File: src/rtl/rr_mux_arbiter2.sv
// Round-robin arbiter for two valid/ready sources: drives the 2:1 mux bank SEL and a one-entry output slot.
// Optional: define RR_MUX_ARB_PKT_LOCK_EN to hold each grant until the granted source's LAST beat.
module rr_mux_arbiter2 #(
  parameter int WIDTH = 8
) (
  input  logic             CLK,
  input  logic             RST,
  input  logic             A_VALID,
  input  logic [WIDTH-1:0] A_DATA,
  input  logic             A_LAST,
  output logic             A_READY,
  input  logic             B_VALID,
  input  logic [WIDTH-1:0] B_DATA,
  input  logic             B_LAST,
  output logic             B_READY,
  output logic             SEL,
  output logic             OUT_VALID,
  output logic [WIDTH-1:0] OUT_DATA,
  output logic             OUT_LAST,
  input  logic             OUT_READY
);

  typedef enum logic [1:0] {
    IDLE    = 2'd0,
    GRANT_A = 2'd1,
    GRANT_B = 2'd2
  } state_t;

  state_t             state_q, state_d;
  logic               prio_q, prio_d;
  logic               sel_q, sel_d;
  logic               out_valid_q, out_valid_d;
  logic [WIDTH-1:0]   out_data_q, out_data_d;
  logic               out_last_q, out_last_d;

  logic               slot_free_s;
  logic               stall_s;
  logic               a_acc_s;
  logic               b_acc_s;
  logic               grant_end_s;

  // prio: 0 favours A, 1 favours B when both sources request together
  function automatic state_t arb(input logic a_v, input logic b_v, input logic prio);
    state_t res;
    case ({a_v, b_v})
      2'b10:   res = GRANT_A;
      2'b01:   res = GRANT_B;
      2'b11:   res = prio ? GRANT_B : GRANT_A;
      default: res = IDLE;
    endcase
    return res;
  endfunction

  assign slot_free_s = ~out_valid_q | OUT_READY;
  assign stall_s     = out_valid_q & ~OUT_READY;
  assign A_READY     = (state_q == GRANT_A) & slot_free_s;
  assign B_READY     = (state_q == GRANT_B) & slot_free_s;
  assign a_acc_s     = A_VALID & A_READY;
  assign b_acc_s     = B_VALID & B_READY;

`ifdef RR_MUX_ARB_PKT_LOCK_EN
  assign grant_end_s = (a_acc_s & A_LAST) | (b_acc_s & B_LAST);
`else
  assign grant_end_s = a_acc_s | b_acc_s;
`endif

  // Slot load/drain and grant sequencing; a finishing grant re-arbitrates in the same cycle
  always_comb begin
    state_d     = state_q;
    prio_d      = prio_q;
    sel_d       = sel_q;
    out_valid_d = out_valid_q;
    out_data_d  = out_data_q;
    out_last_d  = out_last_q;

    if (a_acc_s) begin
      out_valid_d = 1'b1;
      out_data_d  = A_DATA;
      out_last_d  = A_LAST;
    end else if (b_acc_s) begin
      out_valid_d = 1'b1;
      out_data_d  = B_DATA;
      out_last_d  = B_LAST;
    end else if (out_valid_q && OUT_READY) begin
      out_valid_d = 1'b0;
    end else begin
      out_valid_d = out_valid_q;
    end

    if (stall_s) begin
      state_d = state_q;
    end else if (grant_end_s) begin
      prio_d  = a_acc_s ? 1'b1 : 1'b0;
      state_d = arb(A_VALID, B_VALID, prio_d);
    end else if (state_q == IDLE) begin
      state_d = arb(A_VALID, B_VALID, prio_q);
    end else begin
      state_d = state_q;
    end

    // SEL follows the granted source and keeps its last value while idle
    case (state_d)
      GRANT_A: sel_d = 1'b0;
      GRANT_B: sel_d = 1'b1;
      default: sel_d = sel_q;
    endcase
  end

  // State, priority, select and output slot registers
  always_ff @(posedge CLK or posedge RST) begin
    if (RST) begin
      state_q     <= IDLE;
      prio_q      <= 1'b0;
      sel_q       <= 1'b0;
      out_valid_q <= 1'b0;
      out_data_q  <= {WIDTH{1'b0}};
      out_last_q  <= 1'b0;
    end else begin
      state_q     <= state_d;
      prio_q      <= prio_d;
      sel_q       <= sel_d;
      out_valid_q <= out_valid_d;
      out_data_q  <= out_data_d;
      out_last_q  <= out_last_d;
    end
  end

  assign SEL       = sel_q;
  assign OUT_VALID = out_valid_q;
  assign OUT_DATA  = out_data_q;
  assign OUT_LAST  = out_last_q;

endmodule
File: config.mk
export PLATFORM = asap7
export DESIGN_NAME = rr_mux_arbiter2
export DESIGN_NICKNAME = d
export VERILOG_FILES = /design/src/rtl/rr_mux_arbiter2.sv
export SDC_FILE = /design/constraint.sdc
export NUM_CORES = 1
export LEC_CHECK = 0
export ABC_CLOCK_PERIOD_IN_PS = 190
export BUFFER_PORTS_ARGS = -buffer_cell BUFx2_ASAP7_75t_R
export CAP_MARGIN = 10
export CORE_UTILIZATION = 49
export CORNER = BC
export DETAILED_ROUTE_END_ITERATION = 8
export PLACE_DENSITY = 0.84
export REMOVE_ABC_BUFFERS = 1
export SLEW_MARGIN = 0
export SYNTH_ARGS = -nofsm -noshare
export SYNTH_HDL_FRONTEND = slang
export SYNTH_SLANG_ARGS = --single-unit
File: constraint.sdc
# times in ps, capacitances in fF
create_clock -name CLK -period 190 [get_ports CLK]
set_input_delay 9.5 -clock CLK [delete_from_list [all_inputs] [get_ports CLK]]
set_output_delay 9.5 -clock CLK [all_outputs]
set_load 3 [all_outputs]
==> results of run 1 <==
## final timing paths
check,end,slack [ps]
worst max-delay path,OUT_DATA[3],14
worst min-delay path,OUT_DATA[6],1
worst max register to register,OUT_DATA[3],14
worst min register to register,prio_q,44
max in group asynchronous,OUT_VALID,170
min in group asynchronous,OUT_DATA[3],5
## report_power, final
group / switching [uW] / internal [uW] / leakage, uW
Clock: 37.4 / 44.9 / 0.000283
Sequential: 45.5 / 196 / 0.00168
Combinational: 182 / 210 / 0.00619
## tightest hold or removal path, delay by kind of cell
family / cells / cell delay (ps)
compound gates: 2 / 27
buf+inv: 1 / 10
## metrics by stage
step	power [uW]	setup slack, ps
5_1_grt	738	9.62
2_1_floorplan	522	-5.11
3_3_place_gp	625	21.9
6_report	715	14.1
3_5_place_dp	632	19.3
4_1_cts	717	15.4
## layout by cell type (no fill, tap or decap), drive strengths merged
cell type	netlist	routed
NOR2	9	9
TIEHI	1	14
OA22	1	1
MAJ	1	1
NAND2	2	2
OR3	1	1
OAI21	1	1
INV	18	18
OR2	1	1
AND3	6	6
AO21	1	1
AO221	9	9
DFFASRHQN	14	14
OA21	9	9
AOI21	1	1
BUF	5	54
AND4	1	1
OA211	2	2
AO32	1	1
## kinds of logic (layout without fill, tap and decap cells)
family,Yosys count,after routing,synth area share [%]
compound gates,25,25,25.5
fa+ha+maj,1,1,1.10
buf+inv,23,72,13.1
flops,14,14,44.4
other cells,1,14,0.366
simple gates,20,20,15.5
## final cells by class
cell class | instances | area (um2)
fill | 116 | 5.45
sequential | 14 | 5.31
multi-input combinational | 46 | 5.03
timing repair buffer | 50 | 3.72
tap | 34 | 0.991
inverter | 18 | 0.802
tie | 14 | 0.612
clock buffer | 4 | 0.394
## routing by layer
layer | vias to the layer above | wire length [um] | part of all wire, %
M7 | - | 0 | 0
M6 | 0 | 0 | 0
M1 | 395 | - | -
M2 | 500 | 75 | 30
M3 | 83 | 117 | 47
M5 | 0 | 23 | 9.3
M4 | 26 | 31 | 13
## timing repair
item | CTS | global route
endpoints found under the hold margin | 23 | 0
hold buffers | 10 | 0
setup endpoints to repair | 0 | 0
## state kept, by name, summed over array words and instances (netlist names)
name / flops
OUT_DATA: 8
OUT_LAST: 1
OUT_VALID: 1
SEL: 1
prio_q: 1
state_q: 2
## cell usage after synthesis
cell         count  area share, %
AND3x1           6            4.4
AND4x1           1           0.85
AO21x1           1           0.73
AO221x1          9             11
AO32x1           1           0.98
AOI21x1          1           0.98
BUFx12f          1            2.2
BUFx3            2            1.5
BUFx6f           1            1.2
BUFx8            1            1.5
DFFASRHQNx1     14             44
INVx1           17            6.2
INVx2            1           0.49
MAJx2            1            1.1
NAND2x1          2            1.5
NOR2x1           9            6.6
OA211x2          2            2.0
OA21x2           9            7.7
OA22x2           1            1.2
OAI21x1          1           0.98
OR2x6            1            1.5
OR3x1            1           0.73
TIEHIx1          1           0.37
==> impl_metrics.csv, run 1 <==
group,metric,value,unit
outcome,status,"completed",
critical_path,slowest_delay,47,ps
sta,final.setup_skew,1.75,ps
clock_network,clkTransAtPathRegs,19,ps
floorplan,die_w,6.94,um
grt,grt_busiest_layer,"M2",
sta,hold_viol,0,
min_path,holdPathStages,3,
placed_design,io_buffers,35,
floorplan,rows,17,
critical_path,worst-path-buf-inv,1,
floorplan,fp.dieH,6.94,um
grt,use_m2,13.4,%
grt,overflow,0,
critical_path,cp_top_family,"simple AND/OR/NAND/NOR gates",
grt,grtUsageTotal,6.81,%
min_path,hp-start,"B_DATA[6]",
floorplan,initial_utilization,53.5,%
clock_network,cts_tree,"done",
drt,vias_per_cell,5.58,
placed_design,placed_cells_incl_taps,166,
yosys,syn_inst,84,
drt,final_antenna_net_count,0,
yosys,synth-seq-area-share,44.4,%
floorplan,io_pins,36,
sta,worst_pin_slew,82.4,ps
sta,finalCriticalPeriod,176,ps
drt,wl_per_cell,1.38,um
yosys,synth_cell_types,23,
run,maxCapViolCount,0,
critical_path,cp.arrival,195,ps
finish,final_cells,180,
critical_path,required,209,ps
critical_path,endpoint_kind,"flop",
critical_path,r2r-start,"OUT_VALID",
grt,grt_max_degree,16,
power_and_ir_drop,vdd_drop_max,0.0158,V
yosys,yosys_warnings,1,
sta,maxSlewHeadroom,74.3,%
grt,grt_pass1_wl,425,um
drt,drc,0,
finish,fin_area,16.9,um2
finish,utilization,75.6,%
clock_network,insertion_delay,31,ps
floorplan,die_area,48.1,um2
sta,max_freq,5690,MHz
drt,firstDrtPassIters,6,
sta,finalSetupViolations,0,
floorplan,core,22.3,um2
yosys,netlist_area,11.9,um2
critical_path,crit_cells,5,
sta,drv_slew,0,
grt,grt_use_m3,12.9,%
clock_network,postCtsSetupBuffers,0,
placed_design,finalWeightedCongestion,0.484,
finish,nNetsFinal,170,
critical_path,ff2ff_path_depth,5,
clock_network,clockBufferDepth,2,
finish,areaGrowthSynthToFinish,41.1,%
critical_path,critical_path_class,"flop to flop",
clock_network,cts_resized,0,
finish,antennaDiodeCount,0,
drt,vias,1004,
grt,first_global_vias,990,
critical_path,critPathLaunchType,"flop",
power_and_ir_drop,p_leak,0.00816,uW
clock_network,cts_root_buf,"BUFx2",
critical_path,critPathLaunch,"OUT_VALID",
critical_path,slowest_stage,"DFFASRHQNx1",
clock_network,h-tree-depth,1,
placed_design,dpl_cell_area,15.7,um2
sta,whs,1.39,ps
placed_design,dp_hpwl,195,um
yosys,avgSynthCellArea,0.142,um2
clock_network,cts_sinks,14,
drt,drtIter0Drc,25,
drt,drt-total-wl,248,um
finish,drive_gt1_share,47.3,%
critical_path,worstPathMaxFanout,15,
grt,grt_util_m4,2.89,%
sta,fin_tns_setup,0,ps
critical_path,crit_chain,"OR2x6 -> AND4x1 -> BUFx3 -> AO221x1 -> OA21x2",
power_and_ir_drop,power_density,42500,nW/um2
min_path,hold_class,"input pin to flop",
yosys,ys_ff_latch,14,
sta,finalCritPeriodShare,92.6,%
sta,rsz0062_at_grt,"no",
clock_network,numCtsBuffers,3,
No activity file was read; power rests on OpenSTA's default activity.
==> inputs of run 2 (changes only) <==
- HOLD_SLACK_MARGIN: unset -> 8.0
- SETUP_SLACK_MARGIN: unset -> 50.0
==> impl_metrics.csv, run 2 (synthesis gave the netlist of run 1 again) <==
group,metric,value,unit
placed_design,placed_cells_incl_taps,166,
finish,final_common_cell,"BUFx2",
sta,drv_slew,0,
floorplan,die_w,6.94,um
critical_path,cp.arrival,186,ps
finish,fin_area,19.5,um2
drt,drt-total-wl,353,um
finish,final_cell_mix,"BUFx2, INVx1, DFFASRHQNx1, TIEHIx1, BUFx3",
power_and_ir_drop,total_power,793,uW
sta,max_freq,6020,MHz
sta,finalCritPeriodShare,87.5,%
critical_path,ff2ff_path_depth,5,
placed_design,io_buffers,35,
floorplan,rows,17,
clock_network,clkTransAtPathRegs,19,ps
critical_path,required,210,ps
critical_path,critical_path_class,"flop to flop",
sta,finalSetupViolations,0,
outcome,status,"completed",
min_path,hold_class,"input pin to flop",
drt,vias,1262,
run,maxCapViolCount,0,
drt,final_antenna_net_count,0,
floorplan,io_pins,36,
floorplan,core,22.3,um2
grt,overflow,0,
floorplan,fp.dieH,6.94,um
placed_design,place_ws,19.3,ps
placed_design,dp_hpwl,195,um
drt,vias_per_cell,6.04,
sta,maxSlewHeadroom,71.4,%
clock_network,numCtsBuffers,3,
clock_network,clockBufferDepth,2,
sta,rsz0062_at_grt,"yes",
finish,largest_register_ffs,8,
clock_network,insertion_delay,32,ps
finish,areaGrowthSynthToFinish,63.6,%
drt,drtIter0Drc,49,
power_and_ir_drop,p_leak,0.0107,uW
floorplan,initial_utilization,53.5,%
grt,first_global_vias,1177,
finish,n_fill_cell,79,
placed_design,dpl_cell_area,15.7,um2
placed_design,finalWeightedCongestion,0.484,
min_path,holdPathStages,3,
power_and_ir_drop,power_density,40600,nW/um2
sta,layout_setup_ws,23.8,ps
sta,worst_pin_slew,91.7,ps
finish,final_cells,209,
drt,firstDrtPassIters,5,
finish,nNetsFinal,199,
sta,final.setup_skew,2.52,ps
power_and_ir_drop,vdd_drop_max,0.0147,V
finish,drive_gt1_share,57.7,%
critical_path,critPathLaunchType,"flop",
critical_path,worstPathMaxFanout,8,
grt,grtUsageTotal,9.24,%
grt,grt_max_degree,16,
drt,drc,0,
floorplan,die_area,48.1,um2
clock_network,cts_tree,"done",
grt,grt_pass1_wl,560,um
clock_network,cts_sinks,14,
clock_network,h-tree-depth,1,
critical_path,endpoint_kind,"flop",
sta,finalCriticalPeriod,166,ps
clock_network,cts_root_buf,"BUFx2",
sta,hold_viol,0,
finish,antennaDiodeCount,0,
drt,wl_per_cell,1.69,um
## run 2: routing by layer
metal	GRT usage, %	routed length, um	up-vias
M1	-	-	453
M2	18.3	96	627
M3	19.4	178	146
M4	3.06	53	36
M5	4.25	24	0
M6	0	0	0
M7	0	0	-
## run 2: what timing repair did
item | 4_1_cts | 5_1_grt
cloned | 2 | 0
setup buffers | 6 | 1
hold buffers | 30 | 0
pin swaps | 10 | 3
resized for setup | 11 | 2
endpoints found under the setup margin | 14 | 15
hold endpoints to repair | 24 | 0
## run 2: layout make-up
class / count / area, um2 / area share [%]
Clock buffer: 4 / 0.394 / 2.01
Inverter: 18 / 0.802 / 4.10
Multi-Input combinational cell: 46 / 5.22 / 26.7
Sequential cell: 14 / 5.31 / 27.2
Tap cell: 34 / 0.991 / 5.07
Tie cell: 14 / 0.612 / 3.13
Timing Repair Buffer: 79 / 6.21 / 31.8
## run 2: path summary, 6_finish.rpt
kind                                    end       from  slack [ps]
worst max-delay path            OUT_DATA[4]  OUT_VALID          24
worst min-delay path             state_q[1]    A_VALID          12
worst max register to register  OUT_DATA[4]  OUT_VALID          24
worst min register to register       prio_q     prio_q          44
max in group asynchronous        state_q[0]        RST         153
min in group asynchronous       OUT_DATA[3]        RST          16
## run 2: through the flow
| stage | utilization (%) | hold slack (ps) | TNS [ps] |
|---|---|---|---|
| 3_3_place_gp | 70.5 | 25.9 | 0 |
| 6_report | 87.6 | 11.8 | 0 |
| 3_5_place_dp | 70.5 | 26.1 | 0 |
| 2_1_floorplan | - | 13.5 | -46.0 |
| 4_1_cts | 86.8 | 11.9 | 0 |
| 5_1_grt | 87.6 | 11.9 | 0 |
## run 2: power by group
part           internal, uW  switching (uW)  total [uW]  leakage, uW
sequential              196            47.0         243      0.00168
clock                  44.9            38.6        83.5     0.000283
combinational           260             207         467      0.00873
total                   501             293         793       0.0107
## run 2: critical path, stage by stage, from the launching register on
cell         delay, ps
DFFASRHQNx1         48
OR2x6               21
AND4x2              30
BUFx6f              17
AO221x1             20
OA21x2              17
==> inputs of run 3 (changes only) <==
--- a/config.mk
+++ b/config.mk
@@ -10,7 +10,8 @@
 export CAP_MARGIN = 10
-export CORE_UTILIZATION = 49
+export CORE_UTILIZATION = 51
 export CORNER = BC
+export CTS_BUF_LIST = BUFx8_ASAP7_75t_R
 export DETAILED_ROUTE_END_ITERATION = 8
 export HOLD_SLACK_MARGIN = 8.0
-export PLACE_DENSITY = 0.84
+export PLACE_DENSITY = 0.87
 export REMOVE_ABC_BUFFERS = 1
--- a/constraint.sdc
+++ b/constraint.sdc
@@ -4,2 +4,2 @@
 set_output_delay 9.5 -clock CLK [all_outputs]
-set_load 3 [all_outputs]
+set_load 10 [all_outputs]
==> impl_metrics.csv, run 3 (synthesis gave the netlist of run 1 again) <==
group,metric,value,unit
finish,fin_area,19.8,um2
outcome,status,"completed",
critical_path,endpoint_kind,"flop",
run,maxCapViolCount,0,
clock_network,insertion_delay,33,ps
critical_path,slowest_delay,44,ps
finish,nNetsFinal,199,
critical_path,critPathLaunchType,"flop",
grt,first_global_vias,1190,
placed_design,dp_hpwl,186,um
floorplan,core,22.1,um2
floorplan,io_pins,36,
clock_network,cts_sinks,14,
placed_design,io_buffers,35,
clock_network,clkTransAtPathRegs,10,ps
sta,maxSlewHeadroom,73.7,%
placed_design,placed_cells_incl_taps,164,
floorplan,die_w,6.84,um
placed_design,finalWeightedCongestion,0.504,
critical_path,worstPathMaxFanout,6,
placed_design,dpl_cell_area,15.6,um2
drt,drtIter0Drc,45,
sta,worst_pin_slew,84.3,ps
min_path,hold_class,"input pin to asynchronous set/reset pin",
finish,largest_register_ffs,8,
drt,drc,0,
finish,final_common_cell,"BUFx2",
floorplan,die_area,46.8,um2
critical_path,slowest_stage,"DFFASRHQNx1",
clock_network,cts_tree,"done",
critical_path,critical_path_class,"flop to flop",
floorplan,rows,17,
power_and_ir_drop,vdd_drop_max,0.0187,V
drt,wl_m2,103,um
finish,final_cell_mix,"BUFx2, INVx1, DFFASRHQNx1, TIEHIx1, BUFx3",
power_and_ir_drop,power_density,49000,nW/um2
sta,finalSetupViolations,0,
sta,max_freq,5960,MHz
grt,grt_max_degree,16,
critical_path,cp.arrival,196,ps
finish,n_fill_cell,76,
drt,firstDrtPassIters,4,
drt,vias,1260,
sta,hold_viol,0,
sta,finalCriticalPeriod,168,ps
drt,drt-total-wl,383,um
clock_network,h-tree-depth,1,
clock_network,clockBufferDepth,2,
finish,final_cells,208,
critical_path,crit_chain,"OR2x6 -> AND4x2 -> BUFx3 -> NOR2x1 -> AO221x1 -> OA21x2",
sta,rsz0062_at_grt,"yes",
drt,wl_per_cell,1.84,um
grt,grtUsageTotal,9.43,%
floorplan,fp.dieH,6.84,um
drt,routed-wl-m4,47,um
clock_network,cts_root_buf,"BUFx8",
floorplan,initial_utilization,54.1,%
grt,grt_pass1_wl,527,um
drt,final_antenna_net_count,0,
sta,final.setup_skew,0.877,ps
finish,areaGrowthSynthToFinish,65.9,%
finish,drive_gt1_share,56.9,%
sta,drv_slew,0,
grt,overflow,0,
drt,wl_m3,208,um
finish,utilization,89.8,%
drt,vias_per_cell,6.06,
power_and_ir_drop,p_leak,0.0111,uW
sta,finalCritPeriodShare,88.2,%
clock_network,numCtsBuffers,3,
finish,antennaDiodeCount,0,
critical_path,required,219,ps
==> run 3: changes by cell type in the layout (fill, tap and decap cells not counted), sizes merged <==
cell	previous run	this run
BUF	83	82
==> run 3: timing repair <==
action / in CTS / in global routing
endpoints found under the setup margin: 14 / 14
gates resized for setup: 13 / 3
pin swaps: 4 / 3
setup buffers: 4 / 5
endpoints found under the hold margin: 24 / 0
cloned: 1 / 2
hold buffers: 29 / 0
==> run 3: per-layer routing <==
| layer | up-vias | GRT usage, % | share of wire (%) |
|---|---|---|---|
| M2 | 637 | 17.6 | 27 |
| M1 | 452 | - | - |
| M5 | 0 | 3.71 | 6.0 |
| M7 | - | 0 | 0 |
| M6 | 0 | 0 | 0 |
| M4 | 31 | 3.05 | 12 |
| M3 | 140 | 21.4 | 54 |
==> run 3: power breakdown <==
part	leakage [uW]	internal, uW	switching [uW]
clock network	0.000457	71.5	38.6
logic	0.00896	271	346
registers	0.00168	198	47.0
total	0.0111	540	432
==> run 3: path summary, 6_finish.rpt <==
path | start | endpoint | slack, ps | cells past startpoint
setup / recovery | OUT_VALID | OUT_DATA[2] | 22 | 6
hold / removal | RST | prio_q | 8 | 3
setup reg to reg | OUT_VALID | OUT_DATA[2] | 22 | 6
hold reg to reg | prio_q | prio_q | 43 | 1
max in group asynchronous | RST | OUT_VALID | 168 | 3
min in group CLK | A_VALID | state_q[1] | 15 | 3
==> run 3: worst max-delay path, delay by kind of cell, from the launching register on <==
| family | cells | cell delay, ps |
|---|---|---|
| AO/OA/AOI/OAI | 2 | 37 |
| flip-flops | 1 | 44 |
| buffers and inverters | 1 | 20 |
| AND/OR/NAND/NOR | 3 | 61 |
==> run 3: area by class of cell <==
type	count	area, um2	area share (%)
clock buffers	3	0.525	2.65
inverters	18	0.802	4.05
multi-input cells	46	5.16	26.0
flip-flops and latches	14	5.31	26.8
well taps	34	0.991	5.00
tie cells	14	0.612	3.09
repair buffers	79	6.42	32.4
==> run 3: stage by stage <==
step	power [uW]	setup slack, ps	hold slack [ps]	setup TNS, ps
finish	972	22.3	7.68	0
global route	988	20.4	9.82	0
CTS	927	24.9	8.03	0
detailed placement	761	20.8	26.1	0
global placement	756	22.7	25.8	0
floorplan	656	-12.3	13.5	-116
